[src/rtl/pipe_cpu_hazard.sv]
// pipe_cpu_hazard: 5-stage in-order core (IF/ID/EX/MEM/WB) for the 16-bit
// 4-bit-opcode ISA. It has a hazard interlock and predict-not-taken branches
// that resolve in MEM. External instruction and data memories read
// combinationally.
// Build option: define FORWARDING_EN to add EX operand forwarding. With
// forwarding, the interlock only covers load-use. Without it, the interlock
// covers every RAW hazard against ID/EX and EX/MEM.
module pipe_cpu_hazard #(
    parameter int XLEN = 16,
    parameter int NREG = 4,
    parameter int PC_W = 10,
    localparam int REG_AW = $clog2(NREG)
) (
    input  logic              clock,
    input  logic              reset,
    output logic [PC_W-1:0]   imem_addr,
    input  logic [15:0]       imem_rdata,
    output logic [XLEN-1:0]   dmem_addr,
    output logic [XLEN-1:0]   dmem_wdata,
    output logic              dmem_we,
    input  logic [XLEN-1:0]   dmem_rdata,
    output logic              wb_valid,
    output logic [REG_AW-1:0] wb_rd,
    output logic [XLEN-1:0]   wb_data,
    output logic              stall
);

    typedef enum logic [3:0] {
        OP_ADD  = 4'h0, OP_SUB  = 4'h1, OP_AND  = 4'h2, OP_OR   = 4'h3,
        OP_NOR  = 4'h4, OP_NAND = 4'h5, OP_SLT  = 4'h6, OP_ADDI = 4'h7,
        OP_LW   = 4'h8, OP_SW   = 4'h9, OP_BEQ  = 4'hA, OP_BNE  = 4'hB,
        OP_RSVC = 4'hC, OP_RSVD = 4'hD, OP_RSVE = 4'hE, OP_RSVF = 4'hF
    } opcode_t;

    logic [XLEN-1:0] regs [NREG];

    // Fetch / IF-ID
    logic [PC_W-1:0] pc;
    logic            if_id_valid;
    logic [15:0]     if_id_instr;
    logic [PC_W-1:0] if_id_pc;

    // ID-EX (dest is 0 for instructions that write no register)
    logic              id_ex_valid;
    opcode_t           id_ex_op;
    logic [REG_AW-1:0] id_ex_dest;
    logic [XLEN-1:0]   id_ex_a, id_ex_b;
    logic [7:0]        id_ex_imm8;
    logic [PC_W-1:0]   id_ex_pc;
`ifdef FORWARDING_EN
    logic [REG_AW-1:0] id_ex_rs, id_ex_rt;
`endif

    // EX-MEM
    logic              ex_mem_valid;
    opcode_t           ex_mem_op;
    logic [REG_AW-1:0] ex_mem_dest;
    logic [XLEN-1:0]   ex_mem_alu, ex_mem_sdata;
    logic              ex_mem_taken;
    logic [PC_W-1:0]   ex_mem_target;

    // MEM-WB
    logic              mem_wb_valid;
    logic [REG_AW-1:0] mem_wb_dest;
    logic [XLEN-1:0]   mem_wb_data;

    // ID decode
    opcode_t           id_op;
    logic              id_legal, id_rtype, id_use_rt;
    logic [REG_AW-1:0] id_rs, id_rt, id_rd, id_dest;
    logic [XLEN-1:0]   id_rs_val, id_rt_val;
    logic              wb_write, hazard, flush;

    // EX datapath
    logic [XLEN-1:0]   ex_a, ex_b, ex_imm, ex_alu;
    logic              ex_taken;
    logic [PC_W-1:0]   ex_target;

    assign id_op     = opcode_t'(if_id_instr[15:12]);
    assign id_rs     = if_id_instr[10 +: REG_AW];
    assign id_rt     = if_id_instr[8 +: REG_AW];
    assign id_rd     = if_id_instr[6 +: REG_AW];
    assign id_legal  = if_id_valid && (if_id_instr[15:12] <= 4'hB);
    assign id_rtype  = (if_id_instr[15:12] <= 4'h6);
    assign id_use_rt = id_legal && (id_rtype || id_op == OP_SW || id_op == OP_BEQ || id_op == OP_BNE);
    assign id_dest   = id_rtype ? id_rd :
                       (id_op == OP_ADDI || id_op == OP_LW) ? id_rt : '0;

    assign wb_write  = mem_wb_valid && (mem_wb_dest != '0);
    assign flush     = ex_mem_valid && ex_mem_taken;

    function automatic logic src_hit(input logic [REG_AW-1:0] d,
                                     input logic [REG_AW-1:0] rs,
                                     input logic [REG_AW-1:0] rt,
                                     input logic use_rs, input logic use_rt);
        return (d != '0) && ((use_rs && rs == d) || (use_rt && rt == d));
    endfunction

    // Register read with same-cycle writeback bypass; r0 always reads zero
    always_comb begin
        id_rs_val = regs[id_rs];
        id_rt_val = regs[id_rt];
        if (wb_write && mem_wb_dest == id_rs) id_rs_val = mem_wb_data;
        if (wb_write && mem_wb_dest == id_rt) id_rt_val = mem_wb_data;
        if (id_rs == '0) id_rs_val = '0;
        if (id_rt == '0) id_rt_val = '0;
    end

    // Interlock: decide whether the IF/ID instruction must wait
    always_comb begin
`ifdef FORWARDING_EN
        hazard = id_ex_valid && (id_ex_op == OP_LW) &&
                 src_hit(id_ex_dest, id_rs, id_rt, id_legal, id_use_rt);
`else
        hazard = (id_ex_valid && src_hit(id_ex_dest, id_rs, id_rt, id_legal, id_use_rt)) ||
                 (ex_mem_valid && src_hit(ex_mem_dest, id_rs, id_rt, id_legal, id_use_rt));
`endif
    end

    // A taken branch squashes everything younger, so it overrides the interlock
    assign stall = hazard && !flush;

    // EX operand selection
    always_comb begin
        ex_a = id_ex_a;
        ex_b = id_ex_b;
`ifdef FORWARDING_EN
        if (ex_mem_valid && ex_mem_dest != '0 && ex_mem_op != OP_LW && ex_mem_dest == id_ex_rs)
            ex_a = ex_mem_alu;
        else if (wb_write && mem_wb_dest == id_ex_rs)
            ex_a = mem_wb_data;
        if (ex_mem_valid && ex_mem_dest != '0 && ex_mem_op != OP_LW && ex_mem_dest == id_ex_rt)
            ex_b = ex_mem_alu;
        else if (wb_write && mem_wb_dest == id_ex_rt)
            ex_b = mem_wb_data;
`endif
    end

    // ALU, branch compare and branch target
    always_comb begin
        ex_imm    = XLEN'($signed(id_ex_imm8));
        ex_target = id_ex_pc + PC_W'(1) + PC_W'($signed(id_ex_imm8));
        ex_taken  = 1'b0;
        ex_alu    = '0;
        case (id_ex_op)
            OP_ADD:  ex_alu = ex_a + ex_b;
            OP_SUB:  ex_alu = ex_a - ex_b;
            OP_AND:  ex_alu = ex_a & ex_b;
            OP_OR:   ex_alu = ex_a | ex_b;
            OP_NOR:  ex_alu = ~(ex_a | ex_b);
            OP_NAND: ex_alu = ~(ex_a & ex_b);
            OP_SLT:  ex_alu = XLEN'($signed(ex_a) < $signed(ex_b));
            OP_ADDI, OP_LW, OP_SW: ex_alu = ex_a + ex_imm;
            OP_BEQ:  ex_taken = (ex_a == ex_b);
            OP_BNE:  ex_taken = (ex_a != ex_b);
            default: ex_alu = '0;
        endcase
    end

    // PC and IF/ID: redirect on flush, hold on stall, otherwise advance
    always_ff @(posedge clock) begin
        if (reset) begin
            pc          <= '0;
            if_id_valid <= 1'b0;
            if_id_instr <= '0;
            if_id_pc    <= '0;
        end else if (flush) begin
            pc          <= ex_mem_target;
            if_id_valid <= 1'b0;
        end else if (!hazard) begin
            pc          <= pc + PC_W'(1);
            if_id_valid <= 1'b1;
            if_id_instr <= imem_rdata;
            if_id_pc    <= pc;
        end
    end

    // ID/EX: bubble on flush, stall or reserved opcode
    always_ff @(posedge clock) begin
        if (reset || flush || hazard || !id_legal) begin
            id_ex_valid <= 1'b0;
            id_ex_op    <= OP_ADD;
            id_ex_dest  <= '0;
        end else begin
            id_ex_valid <= 1'b1;
            id_ex_op    <= id_op;
            id_ex_dest  <= id_dest;
        end
        id_ex_a    <= id_rs_val;
        id_ex_b    <= id_rt_val;
        id_ex_imm8 <= if_id_instr[7:0];
        id_ex_pc   <= if_id_pc;
`ifdef FORWARDING_EN
        id_ex_rs   <= id_rs;
        id_ex_rt   <= id_rt;
`endif
    end

    // EX/MEM: the instruction behind a taken branch becomes a bubble
    always_ff @(posedge clock) begin
        if (reset || flush) begin
            ex_mem_valid <= 1'b0;
            ex_mem_op    <= OP_ADD;
            ex_mem_dest  <= '0;
            ex_mem_taken <= 1'b0;
        end else begin
            ex_mem_valid <= id_ex_valid;
            ex_mem_op    <= id_ex_op;
            ex_mem_dest  <= id_ex_valid ? id_ex_dest : '0;
            ex_mem_taken <= id_ex_valid && ex_taken;
        end
        ex_mem_alu    <= ex_alu;
        ex_mem_sdata  <= ex_b;
        ex_mem_target <= ex_target;
    end

    // MEM/WB: pick load data or ALU result; non-writers retire with rd=0, data=0
    always_ff @(posedge clock) begin
        if (reset) begin
            mem_wb_valid <= 1'b0;
            mem_wb_dest  <= '0;
            mem_wb_data  <= '0;
        end else begin
            mem_wb_valid <= ex_mem_valid;
            mem_wb_dest  <= ex_mem_valid ? ex_mem_dest : '0;
            if (ex_mem_valid && ex_mem_op == OP_LW)
                mem_wb_data <= dmem_rdata;
            else if (ex_mem_valid && (ex_mem_op == OP_ADDI || ex_mem_op <= OP_SLT))
                mem_wb_data <= ex_mem_alu;
            else
                mem_wb_data <= '0;
        end
    end

    // Register file write from WB; r0 is never written
    always_ff @(posedge clock) begin
        if (reset) begin
            for (int unsigned i = 0; i < NREG; i++) regs[i] <= '0;
        end else if (wb_write) begin
            regs[mem_wb_dest] <= mem_wb_data;
        end
    end

    assign imem_addr  = pc;
    assign dmem_addr  = ex_mem_alu;
    assign dmem_wdata = ex_mem_sdata;
    // Branches resolve in MEM, so no older instruction can still be flushing a store here
    assign dmem_we    = ex_mem_valid && (ex_mem_op == OP_SW);
    assign wb_valid   = mem_wb_valid;
    assign wb_rd      = mem_wb_dest;
    assign wb_data    = mem_wb_data;

endmodule

[config.mk]
export PLATFORM = ihp-sg13g2
export DESIGN_NAME = pipe_cpu_hazard
export DESIGN_NICKNAME = d
export VERILOG_FILES = /design/src/rtl/pipe_cpu_hazard.sv
export SDC_FILE = /design/constraint.sdc
export NUM_CORES = 1
export LEC_CHECK = 0
export BUFFER_PORTS_ARGS = -buffer_cell sg13g2_buf_2
export CAP_MARGIN = 20
export CORE_MARGIN = 20
export CORE_UTILIZATION = 35
export CTS_BUF_LIST = sg13g2_buf_4
export DETAILED_ROUTE_END_ITERATION = 12
export SYNTH_ARGS = -nofsm -noshare
export SYNTH_HDL_FRONTEND = slang
export SYNTH_SLANG_ARGS = --single-unit
[constraint.sdc]
create_clock -name clock -period 3.3 [get_ports clock]
set_input_delay 0.165 -clock clock [delete_from_list [all_inputs] [get_ports clock]]
set_output_delay 0.165 -clock clock [all_outputs]
set_load 0.005 [all_outputs]
# --- Word-level counts from Yosys, hierarchy flattened ---
# Memories as Yosys holds them, arrays and structs flattened. A register that Yosys moved wholly into a read port is not among the register bits.
# Index checks and enable logic that the tools add are counted.
totals:
  ramBits: 64
  inputBits: 34
  word_cells: 135
  memories: 1
  reg_bits: 163
classes:
  n_mux: 23
  bitwise_logic: 8
  n_addsub: 6
  eq_ne: 28
  n_reduce_logical: 44
  magnitude_cmp: 4
mem_list:
  columns: ["name", "words", "word_bits", "read_ports", "rd_ports_with_merged_regs", "wr", "line", "source"]
  rows:
  - ["regs", 4, 16, 2, 2, 4, "35", "logic [XLEN-1:0] regs [NREG];"]
op_table:
  columns: ["operator", "count"]
  rows:
  - ["case mux 16 bit (8 select lines)", 1]
  - ["2-to-1 mux 16 bit", 5]
  - ["== test 4 bit, second input constant", 10]
  - ["adder 16 bit", 2]
  - ["inverter 16 bit", 2]
  - ["== test 4 x 3 -> 1 bit, second input constant", 6]
  - ["adder 10 x 1 -> 10 bit, second input constant", 2]
  - ["2-to-1 mux 10 bit", 2]
  - ["logical AND 1 bit", 19]
  - ["bitwise AND 16 bit", 1]
  - ["== test 16 bit", 1]
  - ["less-than comparator 16 bit", 1]
  - ["inequality test 16 bit", 1]
  - ["OR 16 bit", 1]
  - ["OR reduction 16 bit", 1]
  - ["subtractor 16 bit", 1]
  - ["2-to-1 mux 2 bit", 7]
  - ["== test 2 bit", 6]
  - ["logical OR 1 bit", 11]
  - ["adder 10 bit", 1]
  - ["== test 4 x 2 -> 1 bit, second input constant", 2]
  - ["<= comparator 4 x 3 -> 1 bit, second input constant", 2]
  - ["2-to-1 mux 1 bit", 7]
  - ["nonzero test 2 bit", 3]
  - ["other kinds (11)", 18]

# --- Logic depth before layout (Yosys ltp) ---
# Gate-level depths: netlist of the first run.
depth:
  word_depth: 14
  depth_mapped: 18
  ltp_nobuf: 12

# --- Worst setup path after synthesis of the first run ---
# Ideal clock, no wire load.
synth_timing:
  path_kind: "register to register"
  start: "register id_ex_op[3]"
  end: "register ex_mem_alu[15] (netlist: dmem_addr[15])"
  path_slack_ps: 1105
  required_ps: 3169
  n_path_buf: 4
  t_arrival_ps: 2064
  setup_ps: 131
  stages_incl_launch_ff: 17
  path_cell_list: "dfrbpq_1 buf_8 nand3b_1 buf_4 mux2_2 buf_8 mux2_2 buf_8 nor3_2 o21ai_1 a22oi_1 o21ai_1 nand4_1 a221oi_1 o21ai_1 o21ai_1 nand4_1"
synth_between:
  elab_chain_cells: 3
synth_rtl:
  columns: ["item", "line", "source"]
  rows:
  - ["start, declared", "45", "opcode_t id_ex_op;"]
  - ["start signal, assigned", "186", "id_ex_op <= id_op;"]
  - ["== test 4 x 3 -> 1 bit / == test 4 bit (equally long branches)", "145", "case (id_ex_op)"]
  - ["OR reduction 3 bit", "145", null]
  - ["case mux 16 bit (8 select lines) (*)", "145", null]
  - ["end signal, assigned", "212", "ex_mem_alu <= ex_alu;"]
  - ["end, declared", "58", "logic [XLEN-1:0] ex_mem_alu, ex_mem_sdata;"]
# Every way passes the cells marked *; elsewhere a longest branch is shown, timed or not.
# A chain may end at the register's enable or synchronous reset.

# --- Final worst setup path of the first run ---
layout_timing:
  start: "register id_ex_op[0]"
  end: "register ex_mem_alu[15] (netlist: dmem_addr[15])"
# The elaborated chain is that of the path after synthesis.

==> metrics.cfg, run 1 <==
[yosys]
netlist_instances = 1340
avgSynthCellArea_um2 = 16.0
ys_seq_elements = 215
yosysSeqAreaShare_pct = 49.2
yosys.cell_types.count = 33
synth.area.top_cells = dfrbpq_1, nand2_1, mux2_1
synth.largest_area_cell = dfrbpq_1
synth-main-ff-cell = dfrbpq_1
syn-cell-area_um2 = 21400
yosys_warnings = 1
synth_top_area_share_pct = 49.2

[die]
boundaryPins = 97
die_area_um2 = 82500
die_x_um = 287
row_count = 64
initial_core_util_pct = 35.9
core_um2 = 59700
num_tap_cells = 0
die_height_um = 287

[job]
drv_cap = 0

[route]
ant_nets = 0
dr_wl_metal3_um = 20100
viasPerCell = 5.73
drtIter0Drc = 451
first_pass_iters = 5
avgRoutedWirePerCell_um = 25.7
metal4_length_um = 1020
wl_um = 44500
route.detailed.drc = 0
wl_metal2_um = 23300
vias = 9927

[clocking]
cts_tree = done
insertion_delay_ns = 0.40
path_clk_slew_ns = 0.04
cts_max_level = 3
post-cts-setup-buffers = 0
clockBufferDepth = 3
clkSinkCount = 215
numCtsBuffers = 48
ctsRootBufferMaster = buf_4

[worst_setup_path]
critPathKind = reg -> reg
worst-path-max-fanout = 8
cp_data_arrival_time_ns = 3.04
end_kind = register
critPathLaunchType = register
required_ns = 3.55

[timing]
fmax_ghz = 0.358
timing.hold.ws_ns = 0.0262
skew_ns = 0.0313
maxSlewHeadroom_pct = 67.3
drv_fanout = 0
post-route-period-util_pct = 84.6
finalSetupViolCount = 0
finalHoldViolations = 0
setup_ws_ns = 0.508
grt_setup_unrepaired = no
slew_viol_final = 0
fin_setup_tns_ns = 0
finalWorstPathRequiredPeriod_ns = 2.79
worstMarginPinSlew_ns = 0.820

[placed_design]
placed_cells = 1631
place_ws_ns = 0.589
place_congestion = 0.498
port_buffers = 96
dp_hpwl_um = 35100

[power_and_ir_drop]
powerDensity_nw_per_um2 = 201
ir_worst_vdd_mv = 4.07
p_leak_nw = 2260

[global_routing]
grt_pass1_wl_um = 68300
first_global_vias = 10102
track_usage_pct = 7.02
antenna_found_initial = 0
grt_overflow = 0
grt_max_degree = 9

[cells_and_area]
nets = 1747
fill_cells = 3697
syn_to_final_growth_pct = 16.7
fin_cells = 1733
diodes = 0
drive_above_1_share_pct = 8.94

[hold_path]
hp-class = in -> reg

[outcome]
status = finished, final reports clean

[layer usage]
metal   vias up  part of all wire (%)  GRT usage [%]
Metal1     5288                     -              -
Metal2     4432                    52           16.9
Metal3      205                    45           11.6
Metal4        2                   2.3         0.0891
Metal5        -                 0.072              0
[metrics by stage]
stage	area [um^2]	utilization, %	total power (W)
floorplan	23000	-	0.00375
global placement	23600	39.5	0.00382
finish	25000	41.8	0.00502
detailed placement	23600	39.5	0.00382
CTS	25000	41.8	0.00504
global route	25000	41.8	0.00518
[cell families after synthesis]
kind of cell | share of synthesized area (%)
xor gates and xnor gates | 5.43
muxes | 4.59
AOI/OAI and AO/OA | 14.2
buffers and inverters | 5.75
DFF | 49.2
other | 0.0339
and+or+nand+nor | 20.8
[cells in the mapped netlist (2+ instances only)]
master / n
and3_1: 3
inv_1: 49
and2_1: 28
buf_8: 3
mux2_1: 52
nand4_1: 12
or2_1: 10
dfrbpq_1: 215
xnor2_1: 56
nor3_1: 52
and4_1: 3
buf_1: 110
nand2b_1: 36
a21o_1: 20
nor2_1: 92
o21ai_1: 97
a21oi_1: 66
nand3b_1: 5
or3_1: 3
nand2_1: 171
a221oi_1: 40
buf_2: 4
mux2_2: 2
nor2b_1: 76
a22oi_1: 67
nor4_1: 14
nand3_1: 22
buf_4: 4
xor2_1: 24
[area by class of cell]
cell class	instances	area (um^2)	area share (%)
clock buffer	49	711	2.85
clock inverter	21	131	0.523
inverter	49	267	1.07
multi-input combinational	954	9630	38.6
sequential	215	10500	42.2
tie	215	1560	6.25
timing repair buffer	230	2130	8.55
[critical path, cell delays in order, from the launching register on]
cell and delay, ns:
dfrbpq_1 0.25, buf_1 0.16, nand3b_1 0.25, mux2_2 0.21, buf_1 0.18, nor2_2 0.11
buf_1 0.16, a21o_1 0.17, nand3_1 0.10, o21ai_1 0.20, nand4_1 0.24, a221oi_1 0.21
o21ai_1 0.15, o21ai_1 0.13, nand4_1 0.12
[state kept, by name, summed over array words and instances (netlist names), 8 cells and up, named ones only]
| name | cells |
|---|---|
| wb_data | 16 |
| regs | 48 |
| dmem_addr | 16 |
| id_ex_pc | 10 |
| if_id_pc | 10 |
| id_ex_imm8 | 8 |
| if_id_instr | 16 |
| ex_mem_target | 10 |
| ex_a | 16 |
| dmem_wdata | 16 |
| imem_addr | 10 |
| ex_b | 16 |
[report_power, final]
part,total (W),switching (W),internal (W)
logic,0.000204,0.000119,0.0000850
clock network,0.00122,0.000645,0.000570
registers,0.00360,0.0000295,0.00357
total,0.00502,0.000794,0.00422
[cells in the final DEF (no fill, tap or decap)]
cell type	n
inv_1	65
nand4_1	12
nor4_1	14
xor2_1	24
nand3_1	22
a21o_1	20
nor3_2	1
o21ai_1	97
and3_1	3
buf_4	49
inv_2	3
mux2_1	52
dlygate4sd3_1	32
buf_2	96
inv_4	2
mux2_2	2
a22oi_1	67
or3_1	3
tiehi	215
a21oi_1	66
nor2b_1	76
dfrbpq_1	215
nand2_1	171
nand3b_1	5
and4_1	3
a221oi_1	40
nor2b_2	1
nand2b_1	36
and2_1	28
xnor2_1	56
nor2_1	92
nor2_2	1
nor3_1	52
or2_1	10
buf_1	102
[path summary, 6_finish.rpt]
check                                         startpoint  cells after the start                        to  slack, ns
worst max-delay path              id_ex_op[0]$_SDFF_PP0_                     14  dmem_addr[15]$_SDFF_PN0_       0.51
worst max register to register    id_ex_op[0]$_SDFF_PP0_                     14  dmem_addr[15]$_SDFF_PN0_       0.51
worst min register to register  if_id_pc[5]$_SDFFE_PP0P_                      0       id_ex_pc[5]$_DFF_P_       0.19
worst min-delay path                       dmem_rdata[2]                      3     wb_data[2]$_SDFF_PP0_       0.03
[what timing repair did]
item | in CTS | in global routing
hold endpoints to repair | 35 | 0
hold buffers | 32 | 0
resized for setup | 0 | 0
No activity file was read; power rests on OpenSTA's default activity.
==> run 2, diff against run 1 <==
Clock period 3.3 ns to 2.6 ns, I/O delays scaled along.
==> run 2 against run 1 <==
Net effect: combinational power is 31% higher; sequential power increased by 27%; highest routed layer unchanged; worst setup slack lost 0.37 ns; largest cell class unchanged.
==> metrics.cfg, run 2 (synthesized netlist as in run 1, its figures left out) <==
[outcome]
status = finished, final reports clean  ; unchanged

[cells_and_area]
largest_reg_flops = 48  ; unchanged
fill_cells = 3713  ; was 3697
syn_to_final_growth_pct = 17.6  ; was 16.7%
diodes = 0  ; unchanged
regMostFlops = regs  ; unchanged
drive_above_1_share_pct = 9.36  ; was 8.94%
final_cell_mix = dfrbpq_1, tiehi, nand2_1  ; unchanged
nets = 1766  ; was 1747

[route]
vias = 10075  ; was 9927
viasPerCell = 5.75  ; was 5.73
ant_nets = 0  ; unchanged
avgRoutedWirePerCell_um = 25.9  ; was 25.7 um
first_pass_iters = 4  ; was 5
wl_um = 45300  ; was 44500 um
drtIter0Drc = 472  ; was 451
dr_wl_metal3_um = 20600  ; was 20100 um
metal4_length_um = 1210  ; was 1020 um
wl_metal2_um = 23500  ; was 23300 um
route.detailed.drc = 0  ; unchanged

[global_routing]
track_usage_pct = 7.12  ; was 7.02%
grt_pass1_wl_um = 69000  ; was 68300 um
antenna_found_initial = 0  ; unchanged
first_global_vias = 10030  ; was 10102
grt_max_degree = 9  ; unchanged
grt_overflow = 0  ; unchanged

[worst_setup_path]
path_cells = buf_1 > nand2b_1 > mux2_2 > mux2_2 > nor3_2 > o21ai_1 > a221oi_1 > o21ai_1 > nand4_1 > a221oi_1 > o21ai_1 > xor2_1 > o21ai_1  ; was buf_1 > nand3b_1 > mux2_2 > buf_1 > nor2_2 > buf_1 > a21o_1 > nand3_1 > o21ai_1 > nand4_1 > a221oi_1 > o21ai_1 > o21ai_1 > nand4_1
end_kind = register  ; unchanged
worst-path-max-fanout = 7  ; was 8
worstPathBufferInverterCount = 1  ; was 3
cp_data_arrival_time_ns = 2.71  ; was 3.04 ns
critPathLaunchType = register  ; unchanged
required_ns = 2.85  ; was 3.55 ns
cpMostUsedCell = o21ai_1
cpMaxStageDelayCell = nand4_1  ; was dfrbpq_1
path_delay_family = compound AO/OA/AOI/OAI gates  ; unchanged
critPathMaxStageDelay_ns = 0.25  ; about the same
critPathKind = reg -> reg  ; unchanged

[clocking]
clkSinkCount = 215  ; unchanged
numCtsBuffers = 48  ; unchanged
clockBufferDepth = 3  ; unchanged
cts_tree = done  ; unchanged
insertion_delay_ns = 0.40  ; about the same
path_clk_slew_ns = 0.04  ; about the same
ctsRootBufferMaster = buf_4  ; unchanged
cts_max_level = 3  ; unchanged

[placed_design]
port_buffers = 96  ; unchanged
dp_hpwl_um = 35600  ; was 35100 um
place_congestion = 0.509  ; was 0.498

[timing]
post-route-period-util_pct = 94.7  ; was 84.6%
skew_ns = 0.0262  ; was 0.0313 ns
finalSetupViolCount = 0  ; unchanged
fmax_ghz = 0.406  ; was 0.358 GHz
slew_viol_final = 0  ; unchanged
drv_fanout = 0  ; unchanged
finalHoldViolations = 0  ; unchanged
worstMarginPinSlew_ns = 0.973  ; was 0.820 ns
timing.hold.ws_ns = 0.109  ; was 0.0262 ns
finalWorstPathRequiredPeriod_ns = 2.46  ; was 2.79 ns
maxSlewHeadroom_pct = 61.2  ; was 67.3%

[die]
die_area_um2 = 82500  ; unchanged
die_x_um = 287  ; unchanged
num_tap_cells = 0  ; unchanged
row_count = 64  ; unchanged
initial_core_util_pct = 35.9  ; unchanged
core_um2 = 59700  ; unchanged
boundaryPins = 97  ; unchanged
die_height_um = 287  ; unchanged

[power_and_ir_drop]
total_power_w = 0.00639  ; was 0.00502 W
p_leak_nw = 2260  ; about the same
powerDensity_nw_per_um2 = 254  ; was 201 nW/um^2
ir_worst_vdd_mv = 2.79  ; was 4.07 mV

[job]
drv_cap = 0  ; unchanged

[hold_path]
hp-class = in -> reg  ; unchanged

-- run 2: worst reg2reg max path, stage by stage, from the launching register on --
cell and delay (ns):
dfrbpq_1 0.21, buf_1 0.15, nand2b_1 0.13, mux2_2 0.17, mux2_2 0.19, nor3_2 0.05
o21ai_1 0.22, a221oi_1 0.15, o21ai_1 0.23, nand4_1 0.25, a221oi_1 0.19, o21ai_1 0.18
xor2_1 0.14, o21ai_1 0.09
-- run 2: path summary, 6_finish.rpt --
kind                             from                  endpoint  slack, ns  depth (start not counted)
min                             reset   ex_mem_op[3]$_SDFF_PP0_       0.11                          3
max            id_ex_op[3]$_SDFF_PP0_  dmem_addr[13]$_SDFF_PN0_       0.14                         13
max reg2reg    id_ex_op[3]$_SDFF_PP0_  dmem_addr[13]$_SDFF_PN0_       0.14                         13
min reg2reg  if_id_pc[1]$_SDFFE_PP0P_       id_ex_pc[1]$_DFF_P_       0.21                          0
-- run 2: per-layer routing --
metal	share of wire (%)	track usage, %
Metal5	0.015	0
Metal2	52	17.1
Metal3	45	11.9
Metal4	2.7	0
-- run 2: cell type report --
cell class                 instances  area [um^2]  area share (%)
clock inverter                    21          120           0.476
timing repair buffer             249         2340            9.29
clock buffer                      49          711            2.83
multi-input combinational        954         9630            38.3
tie                              215         1560            6.20
inverter                          49          267            1.06
sequential                       215        10500            41.9
-- run 2: where the power goes --
| group | internal, W | switching [W] |
|---|---|---|
| clock network | 0.000718 | 0.000833 |
| logic | 0.000114 | 0.000154 |
| registers | 0.00453 | 0.0000381 |
-- run 2: per-stage QoR --
stage | setup slack [ns] | std cells | util [%] | area, um^2 | TNS, ns
after detailed placement | 0.0710 | 1634 | 39.6 | 23600 | 0
final | 0.138 | 1752 | 42.2 | 25200 | 0
after CTS | 0.0564 | 1740 | 42.0 | 25100 | 0
after floorplan | 0.405 | 1554 | - | 23000 | 0
after global routing | -0.00158 | 1752 | 42.2 | 25200 | -0.00266
after global placement | 0.169 | 1634 | 39.6 | 23600 | 0
-- run 2: timing repair --
action	CTS	global route
setup endpoints to repair	0	7
hold endpoints to repair	36	0
setup buffers	0	12
resized for setup	0	1
hold buffers	36	0
==> run 3, diff against run 2 <==
Settings changed: CORE_UTILIZATION 35 to 52, PLACE_DENSITY set to 0.73.
Clock period 2.6 ns to 2.3 ns, I/O delays scaled along.
==> run 3 against run 2 <==
Net effect: clock skew barely moved; sequential cell count did not move; die area fell by 29%; utilization rose by 22 points; critical path type unchanged; largest power group unchanged.
==> metrics.cfg, run 3 (synthesized netlist as in run 1, its figures left out) <==
[outcome]
status = finished, final reports clean  ; unchanged

[route]
ant_nets = 0  ; unchanged
route.detailed.drc = 0  ; unchanged
avgRoutedWirePerCell_um = 25.3  ; was 25.9 um
wl_um = 45200  ; was 45300 um
wl_metal2_um = 23900  ; was 23500 um
viasPerCell = 5.80  ; was 5.75
first_pass_iters = 4  ; unchanged
metal4_length_um = 1700  ; was 1210 um
dr_wl_metal3_um = 19500  ; was 20600 um
vias = 10342  ; was 10075
drtIter0Drc = 541  ; was 472

[cells_and_area]
final_cell_mix = tiehi, dfrbpq_1, nand2_1  ; was dfrbpq_1, tiehi, nand2_1
fin_cells = 1783  ; was 1752
largest_reg_flops = 48  ; unchanged
diodes = 0  ; unchanged
syn_to_final_growth_pct = 18.8  ; was 17.6%
drive_above_1_share_pct = 10.3  ; was 9.36%
nets = 1797  ; was 1766
regMostFlops = regs  ; unchanged
final_common_cell = tiehi

[timing]
fmax_ghz = 0.439  ; was 0.406 GHz
drv_fanout = 0  ; unchanged
skew_ns = 0.0262  ; about the same
finalWorstPathRequiredPeriod_ns = 2.28  ; was 2.46 ns
timing.hold.ws_ns = 0.207  ; was 0.109 ns
finalSetupViolCount = 0  ; unchanged
setup_ws_ns = 0.0195  ; was 0.138 ns
finalHoldViolations = 0  ; unchanged
worstMarginPinSlew_ns = 0.506  ; was 0.973 ns
slew_viol_final = 0  ; unchanged
post-route-period-util_pct = 99.2  ; was 94.7%
maxSlewHeadroom_pct = 79.8  ; was 61.2%
grt_setup_unrepaired = yes

[die]
num_tap_cells = 0  ; unchanged
boundaryPins = 97  ; unchanged
die_x_um = 243  ; was 287 um
die_area_um2 = 59000  ; was 82500 um^2
core_um2 = 39800  ; was 59700 um^2
initial_core_util_pct = 53.8  ; was 35.9%
die_height_um = 243  ; was 287 um
row_count = 52  ; was 64

[clocking]
ctsRootBufferMaster = buf_4  ; unchanged
path_clk_slew_ns = 0.05  ; was 0.04 ns
clockBufferDepth = 3  ; unchanged
cts_max_level = 3  ; unchanged
cts_tree = done  ; unchanged
insertion_delay_ns = 0.39  ; was 0.40 ns
clkSinkCount = 215  ; unchanged
numCtsBuffers = 47  ; was 48

[worst_setup_path]
rr_worst_depth = 12  ; was 13
crit_end = dmem_addr[13]$_SDFF_PN0_  ; unchanged
r2r-end = dmem_addr[13]$_SDFF_PN0_  ; unchanged
r2r-start = id_ex_op[3]$_SDFF_PP0_  ; unchanged
r2r_slack_ns = 0.02  ; was 0.14 ns
startpoint = id_ex_op[3]$_SDFF_PP0_  ; unchanged
critPathLaunchType = register  ; unchanged
end_kind = register  ; unchanged
cp_data_arrival_time_ns = 2.53  ; was 2.71 ns
critPathKind = reg -> reg  ; unchanged
worst-path-max-fanout = 5  ; was 7
required_ns = 2.55  ; was 2.85 ns

[hold_path]
worstHoldPathCells = 0  ; was 3
hp-class = reg -> reg  ; was in -> reg

[power_and_ir_drop]
ir_worst_vdd_mv = 4.44  ; was 2.79 mV
powerDensity_nw_per_um2 = 283  ; was 254 nW/um^2
seqPwrFrac_pct = 71.6  ; was 71.5%
intPower_w = 0.00606  ; was 0.00536 W
clockPowerShare_pct = 24.2  ; was 24.3%
p_leak_nw = 1010  ; was 2260 nW
p_comb_share_pct = 4.2  ; about the same
p_sw_w = 0.00114  ; was 0.00103 W
swShare_pct = 15.8  ; was 16.1%

[global_routing]
antenna_found_initial = 0  ; unchanged
grt_overflow = 0  ; unchanged
grt_pass1_wl_um = 69500  ; was 69000 um
first_global_vias = 10243  ; was 10030
track_usage_pct = 10.0  ; was 7.12%
grt_max_degree = 9  ; unchanged

[placed_design]
place_ws_ns = -0.0565  ; was 0.0710 ns
port_buffers = 96  ; unchanged
place_congestion = 0.531  ; was 0.509
dp_hpwl_um = 35000  ; was 35600 um
placed_cells = 1660  ; was 1634

[job]
drv_cap = 0  ; unchanged

[run 3: changes by cell type in the layout (fill, tap and decap cells not counted), moves of 3 or more]
cell | before | now
buf_2 | 105 | 109
inv_1 | 67 | 59
dlygate4sd3_1 | 36 | 33
dfrbpq_2 | 0 | 4
buf_1 | 106 | 137
dfrbpq_1 | 215 | 211
inv_2 | 3 | 9
[run 3: what timing repair did]
action	in CTS	in global routing
hold buffers	33	0
pin swaps	0	26
setup buffers	2	19
hold endpoints to repair	36	0
setup endpoints to repair	3	7
resized for setup	1	14
[run 3: final cells by class]
type / instances / area, um^2
fill: 2072 / 14400
tie: 215 / 1560
inverter: 49 / 269
sequential: 215 / 10500
timing repair buffer: 281 / 2560
multi-input combinational: 954 / 9660
clock buffer: 49 / 711
clock inverter: 20 / 129
[run 3: how the worst min path moves through the flow]
stage                                 end  slack [ns]                        start
floorplan           dmem_wdata[0]$_DFF_P_        0.19           ex_b[0]$_SDFF_PP0_
global placement      id_ex_pc[8]$_DFF_P_        0.20     if_id_pc[8]$_SDFFE_PP0P_
detailed placement    id_ex_pc[9]$_DFF_P_        0.20     if_id_pc[9]$_SDFFE_PP0P_
CTS                   id_ex_pc[3]$_DFF_P_        0.21     if_id_pc[3]$_SDFFE_PP0P_
global route        id_ex_imm8[0]$_DFF_P_        0.21  if_id_instr[0]$_SDFFE_PP0P_
finish                id_ex_pc[9]$_DFF_P_        0.21     if_id_pc[9]$_SDFFE_PP0P_
[run 3: stage by stage]
step           area [um^2]  utilization (%)  power [W]  setup TNS (ns)
2_1_floorplan        23000                -    0.00538               0
3_3_place_gp         23800             59.9    0.00547               0
3_5_place_dp         23800             59.9    0.00548          -0.119
4_1_cts              25200             63.4    0.00721               0
5_1_grt              25400             63.9    0.00741          -0.269
6_report             25400             63.9    0.00720               0
[run 3: routing by layer]
layer | part of all wire, % | up-vias | track usage, %
Metal1 | - | 5395 | -
Metal5 | 0.17 | - | 0.0589
Metal4 | 3.8 | 4 | 0.304
Metal3 | 43 | 286 | 15.8
Metal2 | 53 | 4657 | 25.0
[run 3: critical path, cell delays in order (launching register included)]
cell	delay [ns]
dfrbpq_2	0.20
nand3b_1	0.19
mux2_2	0.20
mux2_2	0.17
nor3_2	0.04
o21ai_1	0.18
a22oi_1	0.14
o21ai_1	0.17
nand4_1	0.22
a221oi_1	0.22
o21ai_1	0.20
xor2_1	0.14
o21ai_1	0.09
[run 3: power groups by stage]
| stage | clock network (W) | registers, W | logic (W) |
|---|---|---|---|
| after CTS | 0.00177 | 0.00516 | 0.000288 |
| final | 0.00174 | 0.00516 | 0.000301 |
| after global routing | 0.00192 | 0.00516 | 0.000333 |
| after floorplan | 0 | 0.00520 | 0.000183 |
| after global placement | 0 | 0.00522 | 0.000249 |
| after detailed placement | 0 | 0.00523 | 0.000252 |
